Note: the PDK is modified. The flow below ran on IHP SG13G2 with a modified .lib file, in which the cells' delays, pin capacitances and power were randomly rescaled. The results are therefore not those of the original IHP SG13G2. The other PDK files (.lef, .gds, wire RC) are unchanged.

## src/rtl/ysyx_23060240_axi_pkg.sv

```systemverilog
// ysyx_23060240_axi_pkg
// Shared definitions for the IFU/LSU AXI arbiter:
//   state_t     - arbiter FSM states (one transaction outstanding at a time)
//   ID_W        - AXI ID width used on every port
//   ID_IFU/LSU  - fixed transaction IDs tagged onto the memory-side port
//   LEN_SINGLE  - single-beat burst length
//   SIZE_WORD   - 4-byte beat size
//   BURST_INCR  - INCR burst type
//   RESP_*      - AXI response encodings
package ysyx_23060240_axi_pkg;

    typedef enum logic [1:0] {
        IDLE   = 2'd0,
        IFU_RD = 2'd1,
        LSU_RD = 2'd2,
        LSU_WR = 2'd3
    } state_t;

    localparam int              ID_W        = 4;
    localparam logic [ID_W-1:0] ID_IFU      = ID_W'(0);
    localparam logic [ID_W-1:0] ID_LSU      = ID_W'(1);
    localparam logic [7:0]      LEN_SINGLE  = 8'd0;
    localparam logic [2:0]      SIZE_WORD   = 3'b010;
    localparam logic [1:0]      BURST_INCR  = 2'b01;
    localparam logic [1:0]      RESP_OKAY   = 2'b00;
    localparam logic [1:0]      RESP_SLVERR = 2'b10;

endpackage

```

## src/rtl/ysyx_23060240_axi_arbiter_if.sv

```systemverilog
// ysyx_23060240_axi_arbiter_if
// Single-ID AXI4 bus bundle (ar, r, aw, w, b channels) used for the IFU,
// LSU and memory-side ports of the arbiter.
//   modport master : drives addresses/data/valids, receives readys/responses
//   modport slave  : the mirror image
// Parameters: ADDR_W address width, DATA_W data width.
interface ysyx_23060240_axi_arbiter_if
    import ysyx_23060240_axi_pkg::*;
#(
    parameter int ADDR_W = 32,
    parameter int DATA_W = 32
);
    // read address
    logic [ADDR_W-1:0]   araddr;
    logic [ID_W-1:0]     arid;
    logic [7:0]          arlen;
    logic [2:0]          arsize;
    logic [1:0]          arburst;
    logic                arvalid;
    logic                arready;
    // read data
    logic [DATA_W-1:0]   rdata;
    logic [1:0]          rresp;
    logic [ID_W-1:0]     rid;
    logic                rlast;
    logic                rvalid;
    logic                rready;
    // write address
    logic [ADDR_W-1:0]   awaddr;
    logic [ID_W-1:0]     awid;
    logic [7:0]          awlen;
    logic [2:0]          awsize;
    logic [1:0]          awburst;
    logic                awvalid;
    logic                awready;
    // write data
    logic [DATA_W-1:0]   wdata;
    logic [DATA_W/8-1:0] wstrb;
    logic                wlast;
    logic                wvalid;
    logic                wready;
    // write response
    logic [1:0]          bresp;
    logic [ID_W-1:0]     bid;
    logic                bvalid;
    logic                bready;

    modport master (
        output araddr, arid, arlen, arsize, arburst, arvalid,
        input  arready,
        input  rdata, rresp, rid, rlast, rvalid,
        output rready,
        output awaddr, awid, awlen, awsize, awburst, awvalid,
        input  awready,
        output wdata, wstrb, wlast, wvalid,
        input  wready,
        input  bresp, bid, bvalid,
        output bready
    );

    modport slave (
        input  araddr, arid, arlen, arsize, arburst, arvalid,
        output arready,
        output rdata, rresp, rid, rlast, rvalid,
        input  rready,
        input  awaddr, awid, awlen, awsize, awburst, awvalid,
        output awready,
        input  wdata, wstrb, wlast, wvalid,
        output wready,
        output bresp, bid, bvalid,
        input  bready
    );

endinterface

```

## src/rtl/ysyx_23060240_arb_pick.sv

```systemverilog
// ysyx_23060240_arb_pick
// Grant selector: from the live requests (and, when round robin is built in,
// the last-granted master) chooses the state the arbiter enters next.
// Ports:
//   ifu_ar     in  IFU read-address request
//   lsu_ar     in  LSU read-address request
//   lsu_aw     in  LSU write-address request
//   last_lsu   in  last grant went to the LSU (only with ARB_RR_EN)
//   next_state out state to enter on leaving IDLE (IDLE if nothing requested)
// Build option: ARB_RR_EN - alternate between IFU and LSU under contention;
// otherwise fixed priority lsu_aw > lsu_ar > ifu_ar.
module ysyx_23060240_arb_pick
    import ysyx_23060240_axi_pkg::*;
(
    input  logic   ifu_ar,
    input  logic   lsu_ar,
    input  logic   lsu_aw,
`ifdef ARB_RR_EN
    input  logic   last_lsu,
`endif
    output state_t next_state
);

    logic   lsu_req;
    state_t lsu_state;

    always_comb begin
        lsu_req    = lsu_ar | lsu_aw;
        // inside the LSU a pending write always beats a pending read
        lsu_state  = lsu_aw ? LSU_WR : LSU_RD;
        next_state = IDLE;
`ifdef ARB_RR_EN
        if (lsu_req && ifu_ar) begin
            next_state = last_lsu ? IFU_RD : lsu_state;
        end else if (lsu_req) begin
            next_state = lsu_state;
        end else if (ifu_ar) begin
            next_state = IFU_RD;
        end
`else
        if (lsu_req) begin
            next_state = lsu_state;
        end else if (ifu_ar) begin
            next_state = IFU_RD;
        end
`endif
    end

endmodule

```

## src/rtl/ysyx_23060240_axi_arbiter.sv

```systemverilog
// ysyx_23060240_axi_arbiter
// Shares one single-ID AXI4 memory port between the IFU (read only) and the
// LSU (read and write). Exactly one transaction is in flight; a grant is
// decided in IDLE and registered, so every grant costs one cycle.
// Ports:
//   clk, rst  clock, synchronous active-high reset
//   ifu       slave modport  - IFU ar/r channels (aw/w/b tied off)
//   lsu       slave modport  - LSU ar/r/aw/w/b channels
//   m         master modport - toward the memory slave
// Parameters: ADDR_W, DATA_W (must match the connected interfaces).
// Build option: ARB_RR_EN - round-robin IFU/LSU arbitration with a last-grant
// register; without it, fixed priority lsu aw > lsu ar > ifu ar.
module ysyx_23060240_axi_arbiter
    import ysyx_23060240_axi_pkg::*;
#(
    parameter int ADDR_W = 32,
    parameter int DATA_W = 32
) (
    input  logic                          clk,
    input  logic                          rst,
    ysyx_23060240_axi_arbiter_if.slave    ifu,
    ysyx_23060240_axi_arbiter_if.slave    lsu,
    ysyx_23060240_axi_arbiter_if.master   m
);

    state_t state_reg;
    state_t pick_state;
    // Address/data beats already accepted in the current transaction; they
    // stop a master that re-asserts valid early from issuing a second access.
    logic   ar_done_reg;
    logic   aw_done_reg;
    logic   w_done_reg;
`ifdef ARB_RR_EN
    logic   last_lsu_reg;
`endif

    logic              rd_ifu, rd_lsu, wr_lsu;
    logic              ar_valid, aw_valid, w_valid, r_ready, b_ready;
    logic [ADDR_W-1:0] ar_addr;
    logic [DATA_W-1:0] r_data;

    ysyx_23060240_arb_pick u_pick (
        .ifu_ar     (ifu.arvalid),
        .lsu_ar     (lsu.arvalid),
        .lsu_aw     (lsu.awvalid),
`ifdef ARB_RR_EN
        .last_lsu   (last_lsu_reg),
`endif
        .next_state (pick_state)
    );

    always_comb begin
        rd_ifu   = (state_reg == IFU_RD);
        rd_lsu   = (state_reg == LSU_RD);
        wr_lsu   = (state_reg == LSU_WR);
        ar_valid = ~ar_done_reg & ((rd_ifu & ifu.arvalid) | (rd_lsu & lsu.arvalid));
        ar_addr  = rd_ifu ? ifu.araddr : lsu.araddr;
        r_ready  = (rd_ifu & ifu.rready) | (rd_lsu & lsu.rready);
        aw_valid = wr_lsu & ~aw_done_reg & lsu.awvalid;
        w_valid  = wr_lsu & ~w_done_reg & lsu.wvalid;
        b_ready  = wr_lsu & lsu.bready;
        r_data   = m.rdata;
    end

    // memory-side port
    assign m.araddr  = ar_addr;
    assign m.arid    = rd_ifu ? ID_IFU : ID_LSU;
    assign m.arlen   = LEN_SINGLE;
    assign m.arsize  = SIZE_WORD;
    assign m.arburst = BURST_INCR;
    assign m.arvalid = ar_valid;
    assign m.rready  = r_ready;
    assign m.awaddr  = lsu.awaddr;
    assign m.awid    = ID_LSU;
    assign m.awlen   = LEN_SINGLE;
    assign m.awsize  = SIZE_WORD;
    assign m.awburst = BURST_INCR;
    assign m.awvalid = aw_valid;
    assign m.wdata   = lsu.wdata;
    assign m.wstrb   = lsu.wstrb;
    assign m.wlast   = 1'b1;
    assign m.wvalid  = w_valid;
    assign m.bready  = b_ready;

    // IFU side: read only, write channels permanently idle
    assign ifu.arready = rd_ifu & ~ar_done_reg & m.arready;
    assign ifu.rdata   = r_data;
    assign ifu.rresp   = m.rresp;
    assign ifu.rid     = m.rid;
    assign ifu.rlast   = m.rlast;
    assign ifu.rvalid  = rd_ifu & m.rvalid;
    assign ifu.awready = 1'b0;
    assign ifu.wready  = 1'b0;
    assign ifu.bresp   = RESP_OKAY;
    assign ifu.bid     = ID_IFU;
    assign ifu.bvalid  = 1'b0;

    // LSU side
    assign lsu.arready = rd_lsu & ~ar_done_reg & m.arready;
    assign lsu.rdata   = r_data;
    assign lsu.rresp   = m.rresp;
    assign lsu.rid     = m.rid;
    assign lsu.rlast   = m.rlast;
    assign lsu.rvalid  = rd_lsu & m.rvalid;
    assign lsu.awready = wr_lsu & ~aw_done_reg & m.awready;
    assign lsu.wready  = wr_lsu & ~w_done_reg & m.wready;
    assign lsu.bresp   = m.bresp;
    assign lsu.bid     = m.bid;
    assign lsu.bvalid  = wr_lsu & m.bvalid;

    always_ff @(posedge clk) begin
        if (rst) begin
            state_reg   <= IDLE;
            ar_done_reg <= 1'b0;
            aw_done_reg <= 1'b0;
            w_done_reg  <= 1'b0;
`ifdef ARB_RR_EN
            last_lsu_reg <= 1'b0;
`endif
        end else begin
            case (state_reg)
                IDLE: begin
                    state_reg   <= pick_state;
                    ar_done_reg <= 1'b0;
                    aw_done_reg <= 1'b0;
                    w_done_reg  <= 1'b0;
`ifdef ARB_RR_EN
                    if (pick_state != IDLE) begin
                        last_lsu_reg <= (pick_state != IFU_RD);
                    end
`endif
                end
                IFU_RD, LSU_RD: begin
                    if (ar_valid && m.arready) begin
                        ar_done_reg <= 1'b1;
                    end
                    // error responses end the transaction just like OKAY
                    if (m.rvalid && r_ready) begin
                        state_reg <= IDLE;
                    end
                end
                LSU_WR: begin
                    if (aw_valid && m.awready) begin
                        aw_done_reg <= 1'b1;
                    end
                    if (w_valid && m.wready) begin
                        w_done_reg <= 1'b1;
                    end
                    if (m.bvalid && b_ready) begin
                        state_reg <= IDLE;
                    end
                end
                default: state_reg <= IDLE;
            endcase
        end
    end

endmodule

```

## src/flat_wrapper.sv

```systemverilog
// flat-port wrapper written by rule: the top's interface ports become plain ports
module ysyx_23060240_axi_arbiter_flat import ysyx_23060240_axi_pkg::*;
#(
    parameter int ADDR_W = 32,
    parameter int DATA_W = 32
)
  (clk, rst, ifu_araddr, ifu_arid, ifu_arlen, ifu_arsize, ifu_arburst, ifu_arvalid, ifu_arready, ifu_rdata, ifu_rresp, ifu_rid, ifu_rlast, ifu_rvalid, ifu_rready, ifu_awaddr, ifu_awid, ifu_awlen, ifu_awsize, ifu_awburst, ifu_awvalid, ifu_awready, ifu_wdata, ifu_wstrb, ifu_wlast, ifu_wvalid, ifu_wready, ifu_bresp, ifu_bid, ifu_bvalid, ifu_bready, lsu_araddr, lsu_arid, lsu_arlen, lsu_arsize, lsu_arburst, lsu_arvalid, lsu_arready, lsu_rdata, lsu_rresp, lsu_rid, lsu_rlast, lsu_rvalid, lsu_rready, lsu_awaddr, lsu_awid, lsu_awlen, lsu_awsize, lsu_awburst, lsu_awvalid, lsu_awready, lsu_wdata, lsu_wstrb, lsu_wlast, lsu_wvalid, lsu_wready, lsu_bresp, lsu_bid, lsu_bvalid, lsu_bready, m_araddr, m_arid, m_arlen, m_arsize, m_arburst, m_arvalid, m_arready, m_rdata, m_rresp, m_rid, m_rlast, m_rvalid, m_rready, m_awaddr, m_awid, m_awlen, m_awsize, m_awburst, m_awvalid, m_awready, m_wdata, m_wstrb, m_wlast, m_wvalid, m_wready, m_bresp, m_bid, m_bvalid, m_bready);
  ysyx_23060240_axi_arbiter_if #(.ADDR_W(ADDR_W), .DATA_W(DATA_W)) ifu_i ();
  ysyx_23060240_axi_arbiter_if #(.ADDR_W(ADDR_W), .DATA_W(DATA_W)) lsu_i ();
  ysyx_23060240_axi_arbiter_if #(.ADDR_W(ADDR_W), .DATA_W(DATA_W)) m_i ();
  input  logic clk;
  input  logic rst;
  input wire logic [$bits(ifu_i.araddr)-1:0] ifu_araddr;
  input wire logic [$bits(ifu_i.arid)-1:0] ifu_arid;
  input wire logic [$bits(ifu_i.arlen)-1:0] ifu_arlen;
  input wire logic [$bits(ifu_i.arsize)-1:0] ifu_arsize;
  input wire logic [$bits(ifu_i.arburst)-1:0] ifu_arburst;
  input wire logic [$bits(ifu_i.arvalid)-1:0] ifu_arvalid;
  output wire logic [$bits(ifu_i.arready)-1:0] ifu_arready;
  output wire logic [$bits(ifu_i.rdata)-1:0] ifu_rdata;
  output wire logic [$bits(ifu_i.rresp)-1:0] ifu_rresp;
  output wire logic [$bits(ifu_i.rid)-1:0] ifu_rid;
  output wire logic [$bits(ifu_i.rlast)-1:0] ifu_rlast;
  output wire logic [$bits(ifu_i.rvalid)-1:0] ifu_rvalid;
  input wire logic [$bits(ifu_i.rready)-1:0] ifu_rready;
  input wire logic [$bits(ifu_i.awaddr)-1:0] ifu_awaddr;
  input wire logic [$bits(ifu_i.awid)-1:0] ifu_awid;
  input wire logic [$bits(ifu_i.awlen)-1:0] ifu_awlen;
  input wire logic [$bits(ifu_i.awsize)-1:0] ifu_awsize;
  input wire logic [$bits(ifu_i.awburst)-1:0] ifu_awburst;
  input wire logic [$bits(ifu_i.awvalid)-1:0] ifu_awvalid;
  output wire logic [$bits(ifu_i.awready)-1:0] ifu_awready;
  input wire logic [$bits(ifu_i.wdata)-1:0] ifu_wdata;
  input wire logic [$bits(ifu_i.wstrb)-1:0] ifu_wstrb;
  input wire logic [$bits(ifu_i.wlast)-1:0] ifu_wlast;
  input wire logic [$bits(ifu_i.wvalid)-1:0] ifu_wvalid;
  output wire logic [$bits(ifu_i.wready)-1:0] ifu_wready;
  output wire logic [$bits(ifu_i.bresp)-1:0] ifu_bresp;
  output wire logic [$bits(ifu_i.bid)-1:0] ifu_bid;
  output wire logic [$bits(ifu_i.bvalid)-1:0] ifu_bvalid;
  input wire logic [$bits(ifu_i.bready)-1:0] ifu_bready;
  input wire logic [$bits(lsu_i.araddr)-1:0] lsu_araddr;
  input wire logic [$bits(lsu_i.arid)-1:0] lsu_arid;
  input wire logic [$bits(lsu_i.arlen)-1:0] lsu_arlen;
  input wire logic [$bits(lsu_i.arsize)-1:0] lsu_arsize;
  input wire logic [$bits(lsu_i.arburst)-1:0] lsu_arburst;
  input wire logic [$bits(lsu_i.arvalid)-1:0] lsu_arvalid;
  output wire logic [$bits(lsu_i.arready)-1:0] lsu_arready;
  output wire logic [$bits(lsu_i.rdata)-1:0] lsu_rdata;
  output wire logic [$bits(lsu_i.rresp)-1:0] lsu_rresp;
  output wire logic [$bits(lsu_i.rid)-1:0] lsu_rid;
  output wire logic [$bits(lsu_i.rlast)-1:0] lsu_rlast;
  output wire logic [$bits(lsu_i.rvalid)-1:0] lsu_rvalid;
  input wire logic [$bits(lsu_i.rready)-1:0] lsu_rready;
  input wire logic [$bits(lsu_i.awaddr)-1:0] lsu_awaddr;
  input wire logic [$bits(lsu_i.awid)-1:0] lsu_awid;
  input wire logic [$bits(lsu_i.awlen)-1:0] lsu_awlen;
  input wire logic [$bits(lsu_i.awsize)-1:0] lsu_awsize;
  input wire logic [$bits(lsu_i.awburst)-1:0] lsu_awburst;
  input wire logic [$bits(lsu_i.awvalid)-1:0] lsu_awvalid;
  output wire logic [$bits(lsu_i.awready)-1:0] lsu_awready;
  input wire logic [$bits(lsu_i.wdata)-1:0] lsu_wdata;
  input wire logic [$bits(lsu_i.wstrb)-1:0] lsu_wstrb;
  input wire logic [$bits(lsu_i.wlast)-1:0] lsu_wlast;
  input wire logic [$bits(lsu_i.wvalid)-1:0] lsu_wvalid;
  output wire logic [$bits(lsu_i.wready)-1:0] lsu_wready;
  output wire logic [$bits(lsu_i.bresp)-1:0] lsu_bresp;
  output wire logic [$bits(lsu_i.bid)-1:0] lsu_bid;
  output wire logic [$bits(lsu_i.bvalid)-1:0] lsu_bvalid;
  input wire logic [$bits(lsu_i.bready)-1:0] lsu_bready;
  output wire logic [$bits(m_i.araddr)-1:0] m_araddr;
  output wire logic [$bits(m_i.arid)-1:0] m_arid;
  output wire logic [$bits(m_i.arlen)-1:0] m_arlen;
  output wire logic [$bits(m_i.arsize)-1:0] m_arsize;
  output wire logic [$bits(m_i.arburst)-1:0] m_arburst;
  output wire logic [$bits(m_i.arvalid)-1:0] m_arvalid;
  input wire logic [$bits(m_i.arready)-1:0] m_arready;
  input wire logic [$bits(m_i.rdata)-1:0] m_rdata;
  input wire logic [$bits(m_i.rresp)-1:0] m_rresp;
  input wire logic [$bits(m_i.rid)-1:0] m_rid;
  input wire logic [$bits(m_i.rlast)-1:0] m_rlast;
  input wire logic [$bits(m_i.rvalid)-1:0] m_rvalid;
  output wire logic [$bits(m_i.rready)-1:0] m_rready;
  output wire logic [$bits(m_i.awaddr)-1:0] m_awaddr;
  output wire logic [$bits(m_i.awid)-1:0] m_awid;
  output wire logic [$bits(m_i.awlen)-1:0] m_awlen;
  output wire logic [$bits(m_i.awsize)-1:0] m_awsize;
  output wire logic [$bits(m_i.awburst)-1:0] m_awburst;
  output wire logic [$bits(m_i.awvalid)-1:0] m_awvalid;
  input wire logic [$bits(m_i.awready)-1:0] m_awready;
  output wire logic [$bits(m_i.wdata)-1:0] m_wdata;
  output wire logic [$bits(m_i.wstrb)-1:0] m_wstrb;
  output wire logic [$bits(m_i.wlast)-1:0] m_wlast;
  output wire logic [$bits(m_i.wvalid)-1:0] m_wvalid;
  input wire logic [$bits(m_i.wready)-1:0] m_wready;
  input wire logic [$bits(m_i.bresp)-1:0] m_bresp;
  input wire logic [$bits(m_i.bid)-1:0] m_bid;
  input wire logic [$bits(m_i.bvalid)-1:0] m_bvalid;
  output wire logic [$bits(m_i.bready)-1:0] m_bready;
  assign ifu_i.araddr = ifu_araddr;
  assign ifu_i.arid = ifu_arid;
  assign ifu_i.arlen = ifu_arlen;
  assign ifu_i.arsize = ifu_arsize;
  assign ifu_i.arburst = ifu_arburst;
  assign ifu_i.arvalid = ifu_arvalid;
  assign ifu_arready = ifu_i.arready;
  assign ifu_rdata = ifu_i.rdata;
  assign ifu_rresp = ifu_i.rresp;
  assign ifu_rid = ifu_i.rid;
  assign ifu_rlast = ifu_i.rlast;
  assign ifu_rvalid = ifu_i.rvalid;
  assign ifu_i.rready = ifu_rready;
  assign ifu_i.awaddr = ifu_awaddr;
  assign ifu_i.awid = ifu_awid;
  assign ifu_i.awlen = ifu_awlen;
  assign ifu_i.awsize = ifu_awsize;
  assign ifu_i.awburst = ifu_awburst;
  assign ifu_i.awvalid = ifu_awvalid;
  assign ifu_awready = ifu_i.awready;
  assign ifu_i.wdata = ifu_wdata;
  assign ifu_i.wstrb = ifu_wstrb;
  assign ifu_i.wlast = ifu_wlast;
  assign ifu_i.wvalid = ifu_wvalid;
  assign ifu_wready = ifu_i.wready;
  assign ifu_bresp = ifu_i.bresp;
  assign ifu_bid = ifu_i.bid;
  assign ifu_bvalid = ifu_i.bvalid;
  assign ifu_i.bready = ifu_bready;
  assign lsu_i.araddr = lsu_araddr;
  assign lsu_i.arid = lsu_arid;
  assign lsu_i.arlen = lsu_arlen;
  assign lsu_i.arsize = lsu_arsize;
  assign lsu_i.arburst = lsu_arburst;
  assign lsu_i.arvalid = lsu_arvalid;
  assign lsu_arready = lsu_i.arready;
  assign lsu_rdata = lsu_i.rdata;
  assign lsu_rresp = lsu_i.rresp;
  assign lsu_rid = lsu_i.rid;
  assign lsu_rlast = lsu_i.rlast;
  assign lsu_rvalid = lsu_i.rvalid;
  assign lsu_i.rready = lsu_rready;
  assign lsu_i.awaddr = lsu_awaddr;
  assign lsu_i.awid = lsu_awid;
  assign lsu_i.awlen = lsu_awlen;
  assign lsu_i.awsize = lsu_awsize;
  assign lsu_i.awburst = lsu_awburst;
  assign lsu_i.awvalid = lsu_awvalid;
  assign lsu_awready = lsu_i.awready;
  assign lsu_i.wdata = lsu_wdata;
  assign lsu_i.wstrb = lsu_wstrb;
  assign lsu_i.wlast = lsu_wlast;
  assign lsu_i.wvalid = lsu_wvalid;
  assign lsu_wready = lsu_i.wready;
  assign lsu_bresp = lsu_i.bresp;
  assign lsu_bid = lsu_i.bid;
  assign lsu_bvalid = lsu_i.bvalid;
  assign lsu_i.bready = lsu_bready;
  assign m_araddr = m_i.araddr;
  assign m_arid = m_i.arid;
  assign m_arlen = m_i.arlen;
  assign m_arsize = m_i.arsize;
  assign m_arburst = m_i.arburst;
  assign m_arvalid = m_i.arvalid;
  assign m_i.arready = m_arready;
  assign m_i.rdata = m_rdata;
  assign m_i.rresp = m_rresp;
  assign m_i.rid = m_rid;
  assign m_i.rlast = m_rlast;
  assign m_i.rvalid = m_rvalid;
  assign m_rready = m_i.rready;
  assign m_awaddr = m_i.awaddr;
  assign m_awid = m_i.awid;
  assign m_awlen = m_i.awlen;
  assign m_awsize = m_i.awsize;
  assign m_awburst = m_i.awburst;
  assign m_awvalid = m_i.awvalid;
  assign m_i.awready = m_awready;
  assign m_wdata = m_i.wdata;
  assign m_wstrb = m_i.wstrb;
  assign m_wlast = m_i.wlast;
  assign m_wvalid = m_i.wvalid;
  assign m_i.wready = m_wready;
  assign m_i.bresp = m_bresp;
  assign m_i.bid = m_bid;
  assign m_i.bvalid = m_bvalid;
  assign m_bready = m_i.bready;
  ysyx_23060240_axi_arbiter #(.ADDR_W(ADDR_W), .DATA_W(DATA_W)) u_core (.clk(clk), .rst(rst), .ifu(ifu_i), .lsu(lsu_i), .m(m_i));
endmodule
```

## config.mk

```make
export PLATFORM = ihp-sg13g2
export DESIGN_NAME = ysyx_23060240_axi_arbiter_flat
export DESIGN_NICKNAME = d
export VERILOG_FILES = /design/src/rtl/ysyx_23060240_axi_pkg.sv /design/src/rtl/ysyx_23060240_axi_arbiter_if.sv /design/src/rtl/ysyx_23060240_arb_pick.sv /design/src/rtl/ysyx_23060240_axi_arbiter.sv /design/src/flat_wrapper.sv
export SDC_FILE = /design/constraint.sdc
export NUM_CORES = 1
export LEC_CHECK = 0
export ABC_CLOCK_PERIOD_IN_PS = 1600
export BUFFER_PORTS_ARGS = -buffer_cell sg13g2_buf_2
export CAP_MARGIN = 20
export CORE_AREA = 30 30 166 169
export CTS_BUF_LIST = sg13g2_buf_16
export CTS_CLUSTER_SIZE = 4
export DETAILED_ROUTE_END_ITERATION = 8
export DIE_AREA = 0 0 196 199
export GPL_TIMING_DRIVEN = 0
export LIB_FILES = /design/modified/sg13g2_stdcell_typ_1p20V_25C.lib
export PLACE_DENSITY_LB_ADDON = 0.3
export RECOVER_POWER = 25
export SLEW_MARGIN = 20
export SYNTH_ARGS = -nofsm -noshare
export SYNTH_HDL_FRONTEND = slang
export SYNTH_SLANG_ARGS = --single-unit
```

## constraint.sdc

```tcl
create_clock -name clk -period 1.6 [get_ports clk]
set_input_delay 0.08 -clock clk [delete_from_list [all_inputs] [get_ports clk]]
set_output_delay 0.08 -clock clk [all_outputs]
set_load 0.005 [all_outputs]
```

## ihp-sg13g2_excerpts/config.mk

```make
# Excerpt of ihp-sg13g2/config.mk
# A value set with ?= is a default, which the design's own settings replace.
export DONT_USE_CELLS += \
sg13g2_lgcp_1 \
sg13g2_sighold \
sg13g2_slgcp_1 \
sg13g2_dfrbp_2
export IO_PLACER_V ?= Metal2
export IO_PLACER_H ?= Metal3
export MIN_ROUTING_LAYER    ?= Metal2
export MAX_ROUTING_LAYER    ?= Metal5
```

## ihp-sg13g2_excerpts/tech.lef

```lef
# Excerpt of ihp-sg13g2/lef/sg13g2_tech.lef
LAYER Metal2
  TYPE ROUTING ;
  DIRECTION VERTICAL ;
  PITCH 0.48 ;
  WIDTH 0.20 ;
END Metal2
LAYER Metal3
  TYPE ROUTING ;
  DIRECTION HORIZONTAL ;
  PITCH 0.42 ;
  WIDTH 0.20 ;
END Metal3
LAYER Metal4
  TYPE ROUTING ;
  DIRECTION VERTICAL ;
  PITCH 0.48 ;
  WIDTH 0.20 ;
END Metal4
LAYER Metal5
  TYPE ROUTING ;
  DIRECTION HORIZONTAL ;
  PITCH 0.42 ;
  WIDTH 0.20 ;
END Metal5
# Excerpt of ihp-sg13g2/lef/sg13g2_stdcell.lef
SITE CoreSite
  CLASS CORE ;
  SIZE 0.48 BY 3.78 ;
END CoreSite
```

## ihp-sg13g2_excerpts/setRC.tcl

```tcl
# Excerpt of ihp-sg13g2/setRC.tcl
# Resistance in kohm and capacitance in pF, per um of wire. Final timing uses extracted values instead.
set_layer_rc -layer Metal2 -resistance 2.53519E-03 -capacitance 1.69121E-04
set_layer_rc -layer Metal3 -resistance 1.54329E-03 -capacitance 1.82832E-04
set_layer_rc -layer Metal4 -resistance 6.31424E-04 -capacitance 1.66454E-04
set_layer_rc -layer Metal5 -resistance 6.84051E-04 -capacitance 8.57431E-05
set_wire_rc -signal -resistance 2.07259E-03 -capacitance 1.73072E-04
set_wire_rc -clock -resistance 2.48603E-03 -capacitance 1.44812E-04
```

## ihp-sg13g2_excerpts/modified/cells.lib

```liberty
/* Modified .lib (not the original IHP SG13G2 values) */
/* An excerpt, not the whole library; the values are the modified ones that the flow read. Cells:
   for some kinds of gate, the type with the most total area after synthesis (run 1). Some cells of
   the worst setup path after layout (run 1) are included. Delay tables are given for some arcs of
   that path, cut to the rows and columns near its slews and loads. Of an arc's conditions, only
   those that set its delay on the path are kept. The other tables are samples, cut to their first
   index points. Other cells, attributes and tables are omitted. */
/* /design/modified/sg13g2_stdcell_typ_1p20V_25C.lib (modified) */
library (sg13g2_stdcell_typ_1p20V_25C) {
  delay_model : table_lookup;
  capacitive_load_unit (1,pf);
  leakage_power_unit : "1pW";
  time_unit : "1ns";
  voltage_unit : "1V";
  nom_voltage : 1.2;
  power_lut_template (POWER_7x7ds1) {
    variable_1 : input_transition_time;
    variable_2 : total_output_net_capacitance;
  }
  lu_table_template (TIMING_DELAY_7x7ds1) {
    variable_1 : input_net_transition;
    variable_2 : total_output_net_capacitance;
  }
  power_lut_template (passive_POWER_7x1ds1) {
    variable_1 : input_transition_time;
  }
  cell (sg13g2_a221oi_1) {
    area : 14.5152;
    cell_leakage_power : 236.784;
    pin (Y) {
      direction : "output";
      function : "!((A1*A2)+(B1*B2)+C1)";
      max_capacitance : 0.3;
      timing () {
        related_pin : "A1";
        timing_sense : negative_unate;
        timing_type : combinational;
        cell_rise (TIMING_DELAY_7x7ds1) {
          index_1 ("0.0186, 0.0966");
          index_2 ("0.001, 0.0234, 0.039");
          values ( \
            "0.18795, 0.540936, 0.783061", \
            "0.237841, 0.594528, 0.837255" \
          );
        }
      }
    }
    pin (A1) {
      direction : "input";
      capacitance : 0.00308521;
    }
    pin (A2) {
      direction : "input";
      capacitance : 0.00312257;
    }
    pin (B1) {
      direction : "input";
      capacitance : 0.00304151;
    }
    pin (B2) {
      direction : "input";
      capacitance : 0.00314141;
    }
    pin (C1) {
      direction : "input";
      capacitance : 0.00297014;
    }
  }
  cell (sg13g2_and2_1) {
    area : 9.072;
    cell_leakage_power : 174.765;
    pin (X) {
      direction : "output";
      function : "(A*B)";
      max_capacitance : 0.3;
      timing () {
        related_pin : "A";
        timing_sense : positive_unate;
        timing_type : combinational;
        cell_rise (TIMING_DELAY_7x7ds1) {
          index_1 ("0.0186, 0.0966, 0.174");
          index_2 ("0.001, 0.0234");
          values ( \
            "0.131932, 0.268813", \
            "0.19599, 0.334808", \
            "0.238026, 0.378488" \
          );
        }
      }
    }
    pin (A) {
      direction : "input";
      capacitance : 0.00322905;
    }
    pin (B) {
      direction : "input";
      capacitance : 0.00322087;
    }
  }
  cell (sg13g2_buf_1) {
    area : 7.2576;
    cell_leakage_power : 120.246;
    pin (X) {
      direction : "output";
      function : "A";
      max_capacitance : 0.3;
      internal_power () {
        related_pin : "A";
        rise_power (POWER_7x7ds1) {
          index_1 ("0.0186, 0.0966, 0.174");
          index_2 ("0.001, 0.0234");
          values ( \
            "0.00742875, 0.00796175", \
            "0.00707597, 0.00751284", \
            "0.00712535, 0.00744584" \
          );
        }
      }
    }
    pin (A) {
      direction : "input";
      capacitance : 0.0026029;
    }
  }
  cell (sg13g2_buf_16) {
    area : 45.36;
    pin (X) {
      direction : "output";
      function : "A";
      max_capacitance : 4.8;
      timing () {
        related_pin : "A";
        timing_sense : positive_unate;
        timing_type : combinational;
        cell_rise (TIMING_DELAY_7x7ds1) {
          index_1 ("0.0186, 0.0966, 0.174");
          index_2 ("0.001, 0.3744, 0.624");
          values ( \
            "0.0632456, 0.146834, 0.196623", \
            "0.105779, 0.190717, 0.240401", \
            "0.133369, 0.220585, 0.270049" \
          );
        }
      }
    }
    pin (A) {
      direction : "input";
      capacitance : 0.0196074;
    }
  }
  cell (sg13g2_buf_2) {
    area : 9.072;
    pin (X) {
      direction : "output";
      function : "A";
      max_capacitance : 0.6;
      timing () {
        related_pin : "A";
        timing_sense : positive_unate;
        timing_type : combinational;
        cell_fall (TIMING_DELAY_7x7ds1) {
          index_1 ("0.0966, 0.174");
          index_2 ("0.001, 0.0468, 0.078");
          values ( \
            "0.109981, 0.180968, 0.22077", \
            "0.136936, 0.210075, 0.25005" \
          );
        }
      }
    }
    pin (A) {
      direction : "input";
      capacitance : 0.00301215;
    }
  }
  cell (sg13g2_buf_8) {
    area : 23.5872;
    pin (X) {
      direction : "output";
      function : "A";
      max_capacitance : 2.4;
      timing () {
        related_pin : "A";
        timing_sense : positive_unate;
        timing_type : combinational;
        cell_rise (TIMING_DELAY_7x7ds1) {
          index_1 ("0.0186, 0.0966, 0.174");
          index_2 ("0.001, 0.1872, 0.312");
          values ( \
            "0.0631336, 0.145443, 0.195013", \
            "0.105857, 0.189495, 0.238897", \
            "0.133652, 0.219509, 0.268804" \
          );
        }
      }
    }
    pin (A) {
      direction : "input";
      capacitance : 0.00985065;
    }
  }
  cell (sg13g2_dfrbpq_1) {
    area : 48.9888;
    cell_leakage_power : 387.992;
    pin (Q) {
      direction : "output";
      function : "IQ";
      max_capacitance : 0.3;
    }
    pin (CLK) {
      direction : "input";
      capacitance : 0.00365598;
      internal_power () {
        rise_power (passive_POWER_7x1ds1) {
          index_1 ("0.0186, 0.0966, 0.174");
          values ( \
            "0.0112677, 0.0108737, 0.0109006" \
          );
        }
      }
    }
    pin (D) {
      direction : "input";
      capacitance : 0.0018739;
    }
    pin (RESET_B) {
      direction : "input";
      capacitance : 0.00671439;
    }
    ff (IQ,IQN) {
      clear : "RESET_B'";
      clocked_on : "CLK";
      next_state : "D";
    }
  }
  cell (sg13g2_dfrbpq_2) {
    area : 50.8032;
    pin (Q) {
      direction : "output";
      function : "IQ";
      max_capacitance : 0.6;
      timing () {
        related_pin : "CLK";
        timing_sense : non_unate;
        timing_type : rising_edge;
        cell_rise (TIMING_DELAY_7x7ds1) {
          index_1 ("0.0186, 0.0966, 0.174");
          index_2 ("0.001, 0.0468");
          values ( \
            "0.27969, 0.399539", \
            "0.342397, 0.462231", \
            "0.385294, 0.505102" \
          );
        }
      }
    }
    pin (CLK) {
      direction : "input";
      capacitance : 0.00366836;
    }
    pin (D) {
      direction : "input";
      capacitance : 0.00187873;
    }
    pin (RESET_B) {
      direction : "input";
      capacitance : 0.00677255;
    }
    ff (IQ,IQN) {
      clear : "RESET_B'";
      clocked_on : "CLK";
      next_state : "D";
    }
  }
  cell (sg13g2_inv_1) {
    area : 5.4432;
    cell_leakage_power : 63.6332;
    pin (Y) {
      direction : "output";
      function : "!(A)";
      max_capacitance : 0.3;
      timing () {
        related_pin : "A";
        timing_sense : negative_unate;
        timing_type : combinational;
        cell_rise (TIMING_DELAY_7x7ds1) {
          index_1 ("0.0186, 0.0966, 0.174");
          index_2 ("0.001, 0.0234");
          values ( \
            "0.0240607, 0.0993294", \
            "0.0466051, 0.149033", \
            "0.0578674, 0.188405" \
          );
        }
      }
    }
    pin (A) {
      direction : "input";
      capacitance : 0.00272408;
    }
  }
  cell (sg13g2_mux2_1) {
    area : 18.144;
    cell_leakage_power : 362.118;
    pin (X) {
      direction : "output";
      function : "(!S*A0)+(S*A1)";
      max_capacitance : 0.3;
      timing () {
        related_pin : "S";
        timing_sense : negative_unate;
        timing_type : combinational;
        when : "(A0 * !A1)";
        cell_fall (TIMING_DELAY_7x7ds1) {
          index_1 ("0.0186, 0.0966, 0.174");
          index_2 ("0.001, 0.0234");
          values ( \
            "0.221771, 0.327494", \
            "0.275187, 0.380795", \
            "0.309226, 0.414645" \
          );
        }
      }
      internal_power () {
        related_pin : "S";
        rise_power (POWER_7x7ds1) {
          index_1 ("0.0186, 0.0966");
          index_2 ("0.001, 0.0234");
          values ( \
            "0.00934907, 0.00974109", \
            "0.00925499, 0.00962713" \
          );
        }
      }
    }
    pin (A0) {
      direction : "input";
      capacitance : 0.0035591;
    }
    pin (A1) {
      direction : "input";
      capacitance : 0.0036923;
    }
    pin (S) {
      direction : "input";
      capacitance : 0.0064644;
    }
  }
  cell (sg13g2_nand2b_1) {
    area : 9.072;
    cell_leakage_power : 119.615;
    pin (Y) {
      direction : "output";
      function : "!(!A_N*B)";
      max_capacitance : 0.3;
      timing () {
        related_pin : "A_N";
        timing_sense : positive_unate;
        timing_type : combinational;
        cell_rise (TIMING_DELAY_7x7ds1) {
          index_1 ("0.0186, 0.0966, 0.174");
          index_2 ("0.001, 0.0234");
          values ( \
            "0.0625079, 0.141076", \
            "0.102529, 0.181782", \
            "0.12777, 0.207748" \
          );
        }
      }
    }
    pin (A_N) {
      direction : "input";
      capacitance : 0.00251124;
    }
    pin (B) {
      direction : "input";
      capacitance : 0.00338841;
    }
  }
  cell (sg13g2_nor2_1) {
    area : 7.2576;
    cell_leakage_power : 63.0219;
    pin (Y) {
      direction : "output";
      function : "!(A+B)";
      max_capacitance : 0.3;
    }
    pin (A) {
      direction : "input";
      capacitance : 0.00425695;
    }
    pin (B) {
      direction : "input";
      capacitance : 0.00408668;
    }
  }
  cell (sg13g2_nor2b_2) {
    area : 12.7008;
    pin (Y) {
      direction : "output";
      function : "!(A+!B_N)";
      max_capacitance : 0.6;
      timing () {
        related_pin : "B_N";
        timing_sense : positive_unate;
        timing_type : combinational;
        cell_rise (TIMING_DELAY_7x7ds1) {
          index_1 ("0.0186, 0.0966");
          index_2 ("0.001, 0.0468, 0.078");
          values ( \
            "0.117836, 0.320973, 0.45567", \
            "0.174876, 0.37819, 0.513315" \
          );
        }
      }
    }
    pin (A) {
      direction : "input";
      capacitance : 0.00794031;
    }
    pin (B_N) {
      direction : "input";
      capacitance : 0.00375266;
    }
  }
  cell (sg13g2_o21ai_1) {
    area : 9.072;
    cell_leakage_power : 117.775;
    pin (Y) {
      direction : "output";
      function : "!((A1+A2)*B1)";
      max_capacitance : 0.3;
      timing () {
        related_pin : "A1";
        timing_sense : negative_unate;
        timing_type : combinational;
        cell_rise (TIMING_DELAY_7x7ds1) {
          index_1 ("0.0186, 0.0966");
          index_2 ("0.001, 0.0234, 0.039");
          values ( \
            "0.0929097, 0.310842, 0.460068", \
            "0.132534, 0.355884, 0.505504" \
          );
        }
      }
    }
    pin (A1) {
      direction : "input";
      capacitance : 0.00441673;
    }
    pin (A2) {
      direction : "input";
      capacitance : 0.00437619;
    }
    pin (B1) {
      direction : "input";
      capacitance : 0.00420462;
    }
  }
  cell (sg13g2_or2_1) {
    area : 9.072;
    cell_leakage_power : 94.2139;
    pin (X) {
      direction : "output";
      function : "(A+B)";
      max_capacitance : 0.3;
      timing () {
        related_pin : "A";
        timing_sense : positive_unate;
        timing_type : combinational;
        cell_rise (TIMING_DELAY_7x7ds1) {
          index_1 ("0.0186, 0.0966");
          index_2 ("0.001, 0.0234");
          values ( \
            "0.108788, 0.236118", \
            "0.180514, 0.308854" \
          );
        }
      }
    }
    pin (A) {
      direction : "input";
      capacitance : 0.00303656;
    }
    pin (B) {
      direction : "input";
      capacitance : 0.00282546;
    }
  }
  cell (sg13g2_tiehi) {
    area : 7.2576;
    cell_leakage_power : 71.4213;
    pin (L_HI) {
      direction : "output";
      function : "1";
    }
  }
}
```

# results with the modified .lib
---- Word-level counts from Yosys, hierarchy flattened ----
Index checks and enable logic that the tools add are counted.
word-level totals
  output and inout bits ................... 240
  input bits .............................. 332
  flip-flop bits (word level) ............. 5
  word-level logic and storage cells ...... 64
operators by class
  multiplexer cells ....................... 14
  eq/ne operators ......................... 8
  reductions and logical operators ........ 13
  bitwise gates (word level) .............. 25
operators by type and width
  kind                                                    count
  2-to-1 mux 32 bit                                       1
  AND 1 bit                                               19
  AND reduction 2 bit                                     4
  2-to-1 mux 1 bit                                        6
  2-to-1 mux 2 bit                                        3
  inequality test 2 bit (second input constant)           3
  one-hot mux 1 bit (2 select lines)                      3
  one-hot mux 2 bit (3 select lines)                      1
  logical AND 1 bit                                       5
  equality test 2 bit (second input constant)             2
  inequality test 2 x 1 -> 1 bit (second input constant)  2
  nonzero test 2 bit                                      2
  inverter 1 bit                                          3
  bitwise OR 1 bit                                        3
  equality test 2 x 1 -> 1 bit (second input constant)    1
  logical NOT 2 bit                                       1
  OR reduction 2 bit                                      1

---- Longest topological paths before layout ----
Gate-level depths: netlist (run 1).
  depth in word-level cells ............... 7
  mapped depth ............................ 6

---- By module ----
Synthesis (run 1) repeated with hierarchy kept, for this count alone.
unflattened totals
  cells, all modules ...................... 283
  area, all modules ....................... 2768.6 um^2
modules (own cells, without submodules)
  module                     area an instance (um^2)  cells each  instances
  ysyx_23060240_axi_arbiter  2732.3                   279         1
  ysyx_23060240_arb_pick     36.3                     4           1

---- Worst setup path before layout (run 1) ----
No wires, ideal clock.
  path type ............................... register to register
  from .................................... reg u_core.state_reg[1]
  to ...................................... reg u_core.ar_done_reg
  library setup time ...................... 0.229 ns
  data required time ...................... 1.371 ns
  path slack .............................. 0.257 ns
  arrival time ............................ 1.113 ns
  cell stages (with the launch flop) ...... 6
  cells stage by stage .................... dfrbpq_1 > buf_16 > nor2b_2 > a22oi_1 > nand3b_1 > a21oi_1
between the ends
  longest elaborated chain between the ends .. 7
RTL lines
  what                                                                        RTL line                                                                                            source
  start: declaration                                                          ysyx_23060240_axi_arbiter.sv:26                                                                     state_t state_reg;
  start signal: assignment                                                    ysyx_23060240_axi_arbiter.sv:123                                                                    state_reg <= pick_state;
  equality test 2 x 1 -> 1 bit / equality test 2 bit (equally long branches)  ysyx_23060240_axi_arbiter.sv:53, ysyx_23060240_axi_arbiter.sv:121, ysyx_23060240_axi_arbiter.sv:54
  AND 1 bit                                                                   ysyx_23060240_axi_arbiter.sv:56                                                                     ar_valid = ~ar_done_reg & ((rd_ifu & ifu.arvalid) | (rd_lsu & lsu.arvalid));
  bitwise OR 1 bit                                                            ysyx_23060240_axi_arbiter.sv:56
  AND 1 bit                                                                   ysyx_23060240_axi_arbiter.sv:56
  logical AND 1 bit                                                           ysyx_23060240_axi_arbiter.sv:134                                                                    if (ar_valid && m.arready) begin
  inequality test 2 x 1 -> 1 bit (no line)                                    --
  AND reduction 2 bit (no line)                                               --
  end signal: assignment                                                      ysyx_23060240_axi_arbiter.sv:114                                                                    ar_done_reg <= 1'b0;
  end signal: assignment                                                      ysyx_23060240_axi_arbiter.sv:124                                                                    ar_done_reg <= 1'b0;
  end signal: assignment                                                      ysyx_23060240_axi_arbiter.sv:135                                                                    ar_done_reg <= 1'b1;
  end: declaration                                                            ysyx_23060240_axi_arbiter.sv:30                                                                     logic ar_done_reg;
Parallel ways exist; a longest one is shown, timed or not.
A chain may end at the register's enable or synchronous reset.

---- Final worst setup path (run 1) ----
  from .................................... reg u_core.state_reg[0]
  to ...................................... out m_araddr[17]
between the ends
  longest elaborated chain between the ends .. 2
RTL lines
  what                          RTL line                         source
  equality test 2 x 1 -> 1 bit  ysyx_23060240_axi_arbiter.sv:53  rd_ifu = (state_reg == IFU_RD);
  2-to-1 mux 32 bit             ysyx_23060240_axi_arbiter.sv:57  ar_addr = rd_ifu ? ifu.araddr : lsu.araddr;
  end: declaration              flat_wrapper.sv:71               output wire logic [$bits(m_i.araddr)-1:0] m_araddr;
No other way between the ends.

---- Use of the excerpt's cells after synthesis (run 1) ----
instances and area
  cell type         count  area (um^2)
  buf_1             195    1415.2
  mux2_1            32     580.6
  dfrbpq_1          5      244.9
  buf_8             5      117.9
  and2_1            6      54.4
  buf_16            1      45.4
  a221oi_1          3      43.5
  nor2_1            6      43.5
  nor2b_2           2      25.4
  nand2b_1          2      18.1
  o21ai_1           2      18.1
  inv_1             3      16.3
  or2_1             1      9.1
  tiehi             1      7.3
  other types (10)  18     192.2
  all cells         282    2832.1

---- Slew, load and delay along the final worst setup path (run 1) ----
Loads are pin plus wire capacitance. Wire resistance can move a delay away from a plain table lookup.
start of the path
  path type ............................... register to output
  clock arrival at the launching flip-flop .. 0.1363 ns
arcs
  cell type  pins      edges         wire delay to the input (ns)  input transition (ns)  load (pF)  arc delay (ns)  arrival at the output (ns)
  dfrbpq_2   CLK -> Q  rise -> rise  0.0000                        0.0206                 0.0160     0.3205          0.4568
  nor2b_2    B_N -> Y  rise -> rise  0.0002                        0.0758                 0.0172     0.2314          0.6884
  buf_8      A -> X    rise -> rise  0.0002                        0.1293                 0.0253     0.1286          0.8172
  buf_16     A -> X    rise -> rise  0.0005                        0.0346                 0.0527     0.0833          0.9009
  buf_8      A -> X    rise -> rise  0.0011                        0.0305                 0.0407     0.0870          0.9890
  buf_16     A -> X    rise -> rise  0.0008                        0.0371                 0.0660     0.0877          1.0775
  mux2_1     S -> X    rise -> fall  0.0007                        0.0340                 0.0149     0.2978          1.3760
  buf_2      A -> X    fall -> fall  0.0004                        0.1106                 0.0147     0.1361          1.5125
end of the path
  arrival time ............................ 1.5128 ns
  data required time ...................... 1.5200 ns
  path slack .............................. 0.0072 ns

# results with the modified .lib
==> reports/results.tsv, run 1 <==
stage	metric	value	unit
run_status	status	completed	
timing	drv_fanout	0	
timing	skew	0.000655	ns
drt	wl_per_cell	44.5	µm
yosys	syn_inst	282	
drt	drt-total-wl	27.7	mm
job	cap_violations	0	
timing	min_period_over_period	99.6	%
power_and_ir_drop	p_leak	976	nW
global_route	grt_max_degree	9	
global_route	grt_overflow	0	
timing	tns	0	ns
finish	area_growth	114	%
critical_path	cp-start-kind	register	
timing	finalHoldViolCount	0	
critical_path	arrival	1.51	ns
place	place.gp.congestion	0.749	
die	core_area	18400	µm²
die	die_w	196	µm
critical_path	crit_required	1.52	ns
finish	mostFrequentLayoutCell	buf_1	
yosys	synth_area	2830	µm²
timing	final_max_slew_viol_count	0	
place	placed_area	5700	µm²
drt	drtAntennaViolNets	0	
drt	dr.pass1.iters	4	
drt	drc	0	
finish	fillers	1343	
die	dieArea	39000	µm²
global_route	antenna_found_initial	0	
clock_network	htree_levels	1	
yosys	ys_seq_area_share	8.65	%
worst_hold_path	min_path_type	input pin to register	
timing	setup-violations-final	0	
drt	drt_first_iter_violations	99	
critical_path	startpoint	u_core.state_reg[0]	
timing	fin_hold_ws	0.178	ns
critical_path	path_buf_inv	5	
timing	rsz0062_at_grt	yes	
finish	finish.net_count	956	
critical_path	crit_slowest_cell	dfrbpq_2	
yosys	avgSynthCellArea	10.0	µm²
clock_network	clock_sinks	5	
place	port_buffers	274	
finish	largest_reg_flops	2	
clock_network	cts_tree	done	
critical_path	slowest_delay	0.32	ns
clock_network	root_buffer	buf_16	
drt	avgViaCountPerCell	4.17	
clock_network	worstSkewPairLatency	0.14	ns
die	io_pins	572	
critical_path	crit_chain	nor2b_2 > buf_8 > buf_16 > buf_8 > buf_16 > mux2_1 > buf_2	
power_and_ir_drop	powerDensity	445	nW/µm²
yosys	ys_types	24	
finish	fin_area	6050	µm²
critical_path	crit_type	register to output pin	
yosys	yosysWarnings	1	
timing	fmax	0.628	GHz
clock_network	numCtsBuffers	3	
finish	antenna_cells	0	
yosys	synth_seq_cells	5	
yosys	synth_top_flop_cell	dfrbpq_1	
critical_path	crit_family	buffers and inverters	
power_and_ir_drop	vdd_drop_max	10.4	mV
die	num_rows	36	
timing	slew_headroom	88.1	%
die	taps	0	
critical_path	worstReg2RegStart	u_core.state_reg[1]	
critical_path	endpoint_kind	output pin	
finish	final_cell_mix	buf_1, buf_2, tielo	
die	die_y	199	µm
global_route	grt_pass1_vias	2476	
die	initial_core_util	15.4	%
global_route	grt_use_total	8.94	%
clock_network	path_clk_slew	0.02	ns
critical_path	cp_max_fo	8	
timing	tightest_slew	0.297	ns
drt	vias	2598	
finish	drive_gt1_share	41.3	%
global_route	grt_pass1_wl	33.4	mm
clock_network	cts_buffer_depth	2	
place	dpl.hpwl	26.7	mm
worst_hold_path	hp-start	rst	
timing	layout_min_cycle_time	1.59	ns
==> layer usage <==
metal | wire [µm] | track usage, %
Metal2 | 13300 | 20.3
Metal3 | 14000 | 15.9
Metal4 | 407 | 0
Metal5 | 0 | 0
==> synthesized netlist by cell type (2+ instances only) <==
master,n,area (µm²)
nand3_1,2,18.1
and3_1,4,50.8
nor2b_2,2,25.4
and2_1,6,54.4
inv_1,3,16.3
nor2_1,6,43.5
a21oi_1,2,18.1
o21ai_1,2,18.1
nand2b_1,2,18.1
a221oi_1,3,43.5
buf_1,195,1420
mux2_1,32,581
a22oi_1,4,43.4
dfrbpq_1,5,245
buf_8,5,118
==> timing repair <==
item | CTS | global route
hold buffers | 0 | 0
gates resized for setup | 26 | 6
setup endpoints to repair | 45 | 28
pin swaps | 2 | 5
setup buffers | 5 | 8
==> layout make-up <==
type	count	area (µm²)	share of cell area [%]
buffer	200	1550	25.7
clock buffer	3	136	2.25
clock inverter	1	5.44	0.0899
inverter	3	16.3	0.270
multi-input combinational	71	985	16.3
sequential	5	249	4.11
tie	48	348	5.75
timing repair buffer	292	2760	45.6
==> metrics by stage <==
| step | instances | util [%] | power, mW | setup slack, ns |
|---|---|---|---|---|
| 3_5_place_dp | 608 | 30.9 | 1.93 | -0.836 |
| 4_1_cts | 616 | 32.8 | 2.64 | -0.0400 |
| 3_3_place_gp | 602 | 30.7 | 1.90 | 0.105 |
| 2_1_floorplan | 328 | - | 1.11 | 0.257 |
| 5_1_grt | 623 | 32.9 | 2.85 | -0.0773 |
| 6_report | 623 | 32.9 | 2.69 | 0.00719 |
==> where the power goes <==
group / switching (mW) / internal [mW] / total, mW
combinational: 0.749 / 1.29 / 2.03
sequential: 0.0164 / 0.220 / 0.237
clock: 0.0665 / 0.355 / 0.422
total: 0.832 / 1.86 / 2.69
==> kinds of logic after synthesis <==
family | count (synthesis) | share of synthesized area (%)
and+or+nand+nor | 27 | 9.16
muxes | 32 | 20.5
AOI/OAI and AO/OA | 12 | 4.86
other | 2 | 0.513
buffers and inverters | 204 | 56.3
DFF | 5 | 8.65
==> final timing paths <==
kind	endpoint	slack [ns]	cells past startpoint
max reg2reg	u_core.state_reg[1]	0.13	6
min	u_core.w_done_reg	0.18	2
min reg2reg	u_core.ar_done_reg	0.59	2
max	m_araddr[17]	0.007	7
(Power assumes the default switching activity.)
==> run 2: changes to the inputs <==
--- a/config.mk
+++ b/config.mk
@@ -5,7 +5,7 @@
 export SDC_FILE = /design/constraint.sdc
 export NUM_CORES = 1
 export LEC_CHECK = 0
-export ABC_CLOCK_PERIOD_IN_PS = 1600
+export ABC_CLOCK_PERIOD_IN_PS = 1550
 export BUFFER_PORTS_ARGS = -buffer_cell sg13g2_buf_2
 export CAP_MARGIN = 20
 export CORE_AREA = 30 30 166 169
==> constraint.sdc (replaced) <==
create_clock -name clk -period 1.55 [get_ports clk]
set_input_delay 0.0775 -clock clk [delete_from_list [all_inputs] [get_ports clk]]
set_output_delay 0.0775 -clock clk [all_outputs]
set_load 0.005 [all_outputs]
# results with the modified .lib
==> reports/results.tsv, run 2 (same netlist as run 1, synthesis figures left out) <==
stage	metric	value	unit	change
run_status	status	completed		
timing	fmax	0.648	GHz	
drt	drc	0		unchanged
global_route	grt_pass1_vias	2484		+0.32%
finish	multi_input_area	992	µm²	+0.74%
drt	wl_metal4	244	µm	-40%
drt	wl_metal3	14.0	mm	about the same
critical_path	crit_type	register to output pin		
critical_path	slowest_delay	0.33	ns	about the same
critical_path	crit_slowest_cell	dfrbpq_2		
global_route	grt_overflow	0		unchanged
place	dpl.hpwl	26.7	mm	unchanged
finish	drive_gt1_share	41.0	%	-0.23 points
place	port_buffers	274		unchanged
worst_hold_path	worstHoldEndpoint	u_core.w_done_reg		
critical_path	cp-start-kind	register		
drt	avgViaCountPerCell	4.13		-0.85%
clock_network	root_buffer	buf_16		
die	die_y	199	µm	unchanged
timing	finalHoldViolCount	0		unchanged
finish	seq_area	249	µm²	unchanged
critical_path	crit_required	1.47	ns	-0.05 ns
timing	fin_ws	0.00608	ns	-0.00111 ns
worst_hold_path	min_path_type	input pin to register		
finish	antenna_cells	0		unchanged
drt	wl_per_cell	44.4	µm	about the same
power_and_ir_drop	switching_share	31.0	%	+0.14 points
power_and_ir_drop	internal-power	1.92	mW	+3.4%
finish	mostFrequentLayoutCell	buf_1		
critical_path	r2r_cells	5		-1
clock_network	htree_levels	1		unchanged
global_route	grt_use_total	8.94	%	unchanged
critical_path	crit_family	buffers and inverters		
timing	tightest_slew	0.297	ns	-0.000580 ns
power_and_ir_drop	combinationalPowerShare	75.6	%	about the same
place	placed_area	5700	µm²	unchanged
clock_network	worstSkewPairLatency	0.14	ns	about the same
critical_path	endpoint_kind	output pin		
power_and_ir_drop	p_clk_share	15.6	%	about the same
drt	dr.pass1.iters	4		unchanged
die	dieArea	39000	µm²	unchanged
global_route	grt_pass1_wl	33.4	mm	unchanged
drt	vias	2580		-0.69%
global_route	antenna_found_initial	0		unchanged
clock_network	numCtsBuffers	3		unchanged
die	io_pins	572		unchanged
drt	metal2_length	13.5	mm	+1.5%
power_and_ir_drop	p_sw	0.865	mW	+4.0%
critical_path	arrival	1.47	ns	-0.04 ns
drt	drt-total-wl	27.7	mm	about the same
die	core_area	18400	µm²	unchanged
finish	final_cell_mix	buf_1, buf_2, tielo		
die	die_w	196	µm	unchanged
place	place_worst_setup_slack	-0.884	ns	-0.0475 ns
critical_path	worst_path_most_repeated_cell	buf_8		
power_and_ir_drop	powerDensity	460	nW/µm²	+3.3%
power_and_ir_drop	vdd_drop_max	9.82	mV	-5.2%
timing	rsz0062_at_grt	yes		
critical_path	cp_max_fo	8		unchanged
drt	drt_first_iter_violations	90		-9.1%
critical_path	crit_chain	nor2b_2 > buf_8 > buf_8 > buf_16 > mux2_1 > buf_2		
finish	fillers	1346		+0.22%
timing	skew	0.000842	ns	+0.000187 ns
clock_network	clock_sinks	5		unchanged
timing	min_period_over_period	99.6	%	
critical_path	worstReg2RegStart	u_core.state_reg[0]		
critical_path	path_buf_inv	4		-1
finish	largest_reg_flops	2		unchanged
clock_network	cts_tree	done		
clock_network	hold_buffers	0		unchanged
die	taps	0		unchanged
drt	drtAntennaViolNets	0		unchanged
power_and_ir_drop	p_leak	974	nW	-0.15%
die	num_rows	36		unchanged
timing	setup-violations-final	0		unchanged
finish	area_growth	114	%	
worst_hold_path	hp-start	rst		
worst_hold_path	holdPathStages	2		unchanged
die	initial_core_util	15.4	%	unchanged
place	place.gp.congestion	0.749		unchanged
timing	final_max_slew_viol_count	0		unchanged
timing	slew_headroom	88.2	%	about the same
power_and_ir_drop	p_seq_share	8.8	%	about the same
timing	drv_fanout	0		unchanged
global_route	grt_max_degree	9		unchanged
critical_path	r2r_slack	0.04	ns	-0.09 ns
timing	layout_min_cycle_time	1.54	ns	
finish	finish.net_count	957		+0.10%
critical_path	crit-reg2reg-capture	u_core.state_reg[0]		
clock_network	path_clk_slew	0.02	ns	about the same
job	cap_violations	0		unchanged
finish	fin_area	6070	µm²	+0.21%
clock_network	cts_buffer_depth	2		unchanged
-- run 2: worst max-delay path by stage --
| stage | start | end | slack (ns) | cells past startpoint |
|---|---|---|---|---|
| floorplan | u_core.state_reg[1] | u_core.ar_done_reg | 0.21 | 5 |
| global placement | u_core.state_reg[1] | u_core.state_reg[1] | 0.06 | 5 |
| detailed placement | u_core.state_reg[1] | m_araddr[5] | -0.88 | 9 |
| CTS | u_core.state_reg[0] | m_araddr[5] | -0.07 | 7 |
| global route | u_core.state_reg[0] | m_araddr[5] | -0.07 | 6 |
| finish | u_core.state_reg[0] | m_araddr[17] | 0.006 | 6 |
-- run 2: final cells by class --
type	instances	share of cell area, %
clock inverters	1	0.0897
tie cells	48	5.74
flip-flops and latches	5	4.10
repair buffers	293	45.2
plain buffers	200	26.0
clock buffers	3	2.24
multi-input cells	71	16.4
inverters	3	0.269
-- run 2: timing repair --
action	CTS	global route
setup buffers	9	6
pin swaps	3	5
setup endpoints to repair	46	34
gates resized for setup	28	9
-- run 2: stage by stage --
step | instances | setup TNS, ns | util [%] | power [mW] | hold WS, ns
floorplan | 328 | 0 | - | 1.15 | 0.173
global placement | 602 | 0 | 30.7 | 1.96 | 0.294
detailed placement | 608 | -23.60 | 30.9 | 2.00 | 0.294
CTS | 619 | -0.544 | 33.0 | 2.75 | 0.170
global route | 624 | -0.702 | 32.9 | 2.95 | 0.180
finish | 624 | 0 | 32.9 | 2.79 | 0.174
-- run 2: per-layer routing --
| metal | share of wire [%] | vias up | track usage, % |
|---|---|---|---|
| Metal4 | 0.88 | 0 | 0 |
| Metal2 | 49 | 1207 | 20.3 |
| Metal1 | - | 1344 | - |
| Metal3 | 50 | 29 | 15.9 |
| Metal5 | 0 | - | 0 |
-- run 2: power groups by stage --
| stage | Clock [mW] | Combinational, mW | Sequential, mW |
|---|---|---|---|
| 2_1_floorplan | 0 | 0.910 | 0.241 |
| 3_3_place_gp | 0 | 1.71 | 0.243 |
| 3_5_place_dp | 0 | 1.75 | 0.243 |
| 4_1_cts | 0.439 | 2.07 | 0.245 |
| 5_1_grt | 0.449 | 2.26 | 0.248 |
| 6_report | 0.436 | 2.11 | 0.245 |
-- run 2: worst register-to-register path: cells and delay by family (launching register included) --
family	cells	stage delay (ns)
buffers and inverters	2	0.18
and+or+nand+nor	1	0.17
DFF	1	0.32
AOI/OAI and AO/OA	2	0.55
==> run 3: changes to the inputs <==
--- a/config.mk
+++ b/config.mk
@@ -8,11 +8,13 @@
 export ABC_CLOCK_PERIOD_IN_PS = 1550
 export BUFFER_PORTS_ARGS = -buffer_cell sg13g2_buf_2
 export CAP_MARGIN = 20
-export CORE_AREA = 30 30 166 169
+export CELL_PAD_IN_SITES_DETAIL_PLACEMENT = 1
+export CELL_PAD_IN_SITES_GLOBAL_PLACEMENT = 1
+export CORE_MARGIN = 30
+export CORE_UTILIZATION = 10
 export CTS_BUF_LIST = sg13g2_buf_16
 export CTS_CLUSTER_SIZE = 4
 export DETAILED_ROUTE_END_ITERATION = 8
-export DIE_AREA = 0 0 196 199
 export GPL_TIMING_DRIVEN = 0
 export LIB_FILES = /design/modified/sg13g2_stdcell_typ_1p20V_25C.lib
 export PLACE_DENSITY_LB_ADDON = 0.3
# results with the modified .lib
==> reports/results.tsv, run 3 (same netlist as run 1, synthesis figures left out) <==
stage	metric	value	unit	change
timing	skew	0.000726	ns	-0.000117 ns
clock_network	htree_levels	1		unchanged
critical_path	r2r_cells	6		+1
power_and_ir_drop	p_leak	1630	nW	+68%
timing	finalHoldViolCount	0		unchanged
timing	tightest_slew	0.286	ns	-0.0110 ns
critical_path	cp-start-kind	register		
die	die_w	228	µm	+16%
finish	mostFrequentLayoutCell	buf_1		
drt	vias	2479		-3.9%
critical_path	endpoint_kind	output pin		
place	port_buffers	274		unchanged
run_status	status	completed		
die	initial_core_util	10.1	%	-5.2 points
die	dieArea	52100	µm²	+34%
critical_path	crit_chain	nor2b_2 > buf_8 > buf_16 > buf_16 > buf_16 > mux2_1 > buf_2		
global_route	antenna_found_initial	0		unchanged
finish	drive_gt1_share	40.5	%	-0.55 points
critical_path	crit_end	m_araddr[23]		
timing	min_period_over_period	98.4	%	-1.2 points
critical_path	worst_path_most_repeated_cell	buf_16		
critical_path	cp_max_fo	8		unchanged
timing	slew_headroom	88.6	%	+0.44 points
place	place_worst_setup_slack	-0.755	ns	+0.129 ns
critical_path	path_depth	7		+1
finish	finish.net_count	958		+0.10%
drt	drt-total-wl	24.6	mm	-11%
clock_network	hold_buffers	0		unchanged
worst_hold_path	min_path_type	input pin to register		
job	cap_violations	0		unchanged
critical_path	arrival	1.45	ns	-0.02 ns
power_and_ir_drop	power	2.77	mW	-0.57%
drt	drc	0		unchanged
global_route	grt_use_total	5.72	%	-3.2 points
global_route	grt_overflow	0		unchanged
timing	drv_fanout	0		unchanged
finish	fin_area	6090	µm²	+0.42%
place	dpl.hpwl	23.5	mm	-12%
clock_network	cts_tree	done		
clock_network	clock_sinks	5		unchanged
critical_path	slowest_delay	0.33	ns	about the same
timing	rsz0062_at_grt	yes		
die	num_rows	44		+22%
critical_path	worstReg2RegStart	u_core.state_reg[0]		
drt	dr.pass1.iters	4		unchanged
drt	drt_first_iter_violations	75		-17%
timing	layout_min_cycle_time	1.52	ns	-0.0191 ns
clock_network	root_buffer	buf_16		
timing	setup-violations-final	0		unchanged
timing	fmax	0.656	GHz	+1.2%
place	placed_cells	608		unchanged
clock_network	path_clk_slew	0.02	ns	about the same
clock_network	cts_buffer_depth	2		unchanged
place	place.gp.congestion	0.633		-15%
clock_network	worstSkewPairLatency	0.14	ns	about the same
timing	final_max_slew_viol_count	0		unchanged
finish	final_util	21.8	%	-11 points
clock_network	numCtsBuffers	3		unchanged
critical_path	crit_type	register to output pin		
global_route	grt_pass1_wl	29.9	mm	-11%
die	core_area	27900	µm²	+52%
power_and_ir_drop	powerDensity	455	nW/µm²	-0.99%
timing	fin_ws	0.0251	ns	+0.0191 ns
global_route	grt_pass1_vias	2594		+4.4%
power_and_ir_drop	vdd_drop_max	11.2	mV	+14%
die	io_pins	572		unchanged
critical_path	path_buf_inv	5		+1
finish	antenna_cells	0		unchanged
finish	largest_reg_flops	2		unchanged
finish	instances_no_fill	625		+0.16%
critical_path	crit_required	1.47	ns	about the same
global_route	grt_max_degree	9		unchanged
critical_path	crit-reg2reg-capture	u_core.state_reg[0]		
finish	area_growth	115	%	
drt	drtAntennaViolNets	0		unchanged
timing	fin_hold_ws	0.192	ns	+0.0174 ns
place	placed_area	5700	µm²	unchanged
die	taps	0		unchanged
critical_path	r2r_slack	0.11	ns	+0.07 ns
drt	avgViaCountPerCell	3.97		-4.1%
drt	wl_per_cell	39.3	µm	-12%
critical_path	crit_slowest_cell	dfrbpq_2		
critical_path	crit_family	buffers and inverters		
timing	tns	0	ns	unchanged
finish	final_cell_mix	buf_1, buf_2, tielo		
die	die_y	228	µm	+15%
critical_path	startpoint	u_core.state_reg[0]		
## run 3: cell count changes in the layout (fill, tap and decap cells not counted)
cell    previous run  this run
mux2_2             1         0
nor2_1             4         5
buf_4              2         0
buf_1            250       252
buf_16             9        10
mux2_1            31        32
nor2_2             2         1
## run 3: per-layer routing
| layer | vias up | routed length, µm | GRT usage (%) |
|---|---|---|---|
| Metal1 | 1347 | - | - |
| Metal2 | 1114 | 12300 | 13.0 |
| Metal3 | 18 | 12200 | 10.2 |
| Metal4 | 0 | 61 | 0 |
| Metal5 | - | 0 | 0 |
## run 3: repair_timing
item,in CTS,in global routing
endpoints found under the setup margin,46,21
setup buffers,5,9
pin swaps,3,4
gates resized for setup,25,6
## run 3: area by class of cell
| class | count | area [µm²] |
|---|---|---|
| multi-input combinational | 71 | 987 |
| timing repair buffer | 294 | 2750 |
| fill | 2289 | 21800 |
| sequential | 5 | 249 |
| clock buffer | 3 | 136 |
| buffer | 200 | 1600 |
| inverter | 3 | 16.3 |
| clock inverter | 1 | 5.44 |
| tie | 48 | 348 |
## run 3: report_power, final
part           internal [mW]  switching, mW
sequential             0.227         0.0200
clock                  0.367         0.0739
combinational           1.38          0.708
total                   1.97          0.802
## run 3: worst min-delay path by stage
stage,startpoint,end,slack [ns],depth (start not counted)
floorplan,rst,u_core.aw_done_reg,0.17,1
global placement,lsu_awaddr[7],m_awaddr[7],0.29,2
detailed placement,lsu_wdata[22],m_wdata[22],0.30,2
CTS,rst,u_core.aw_done_reg,0.18,2
global route,rst,u_core.aw_done_reg,0.20,2
finish,rst,u_core.aw_done_reg,0.19,2
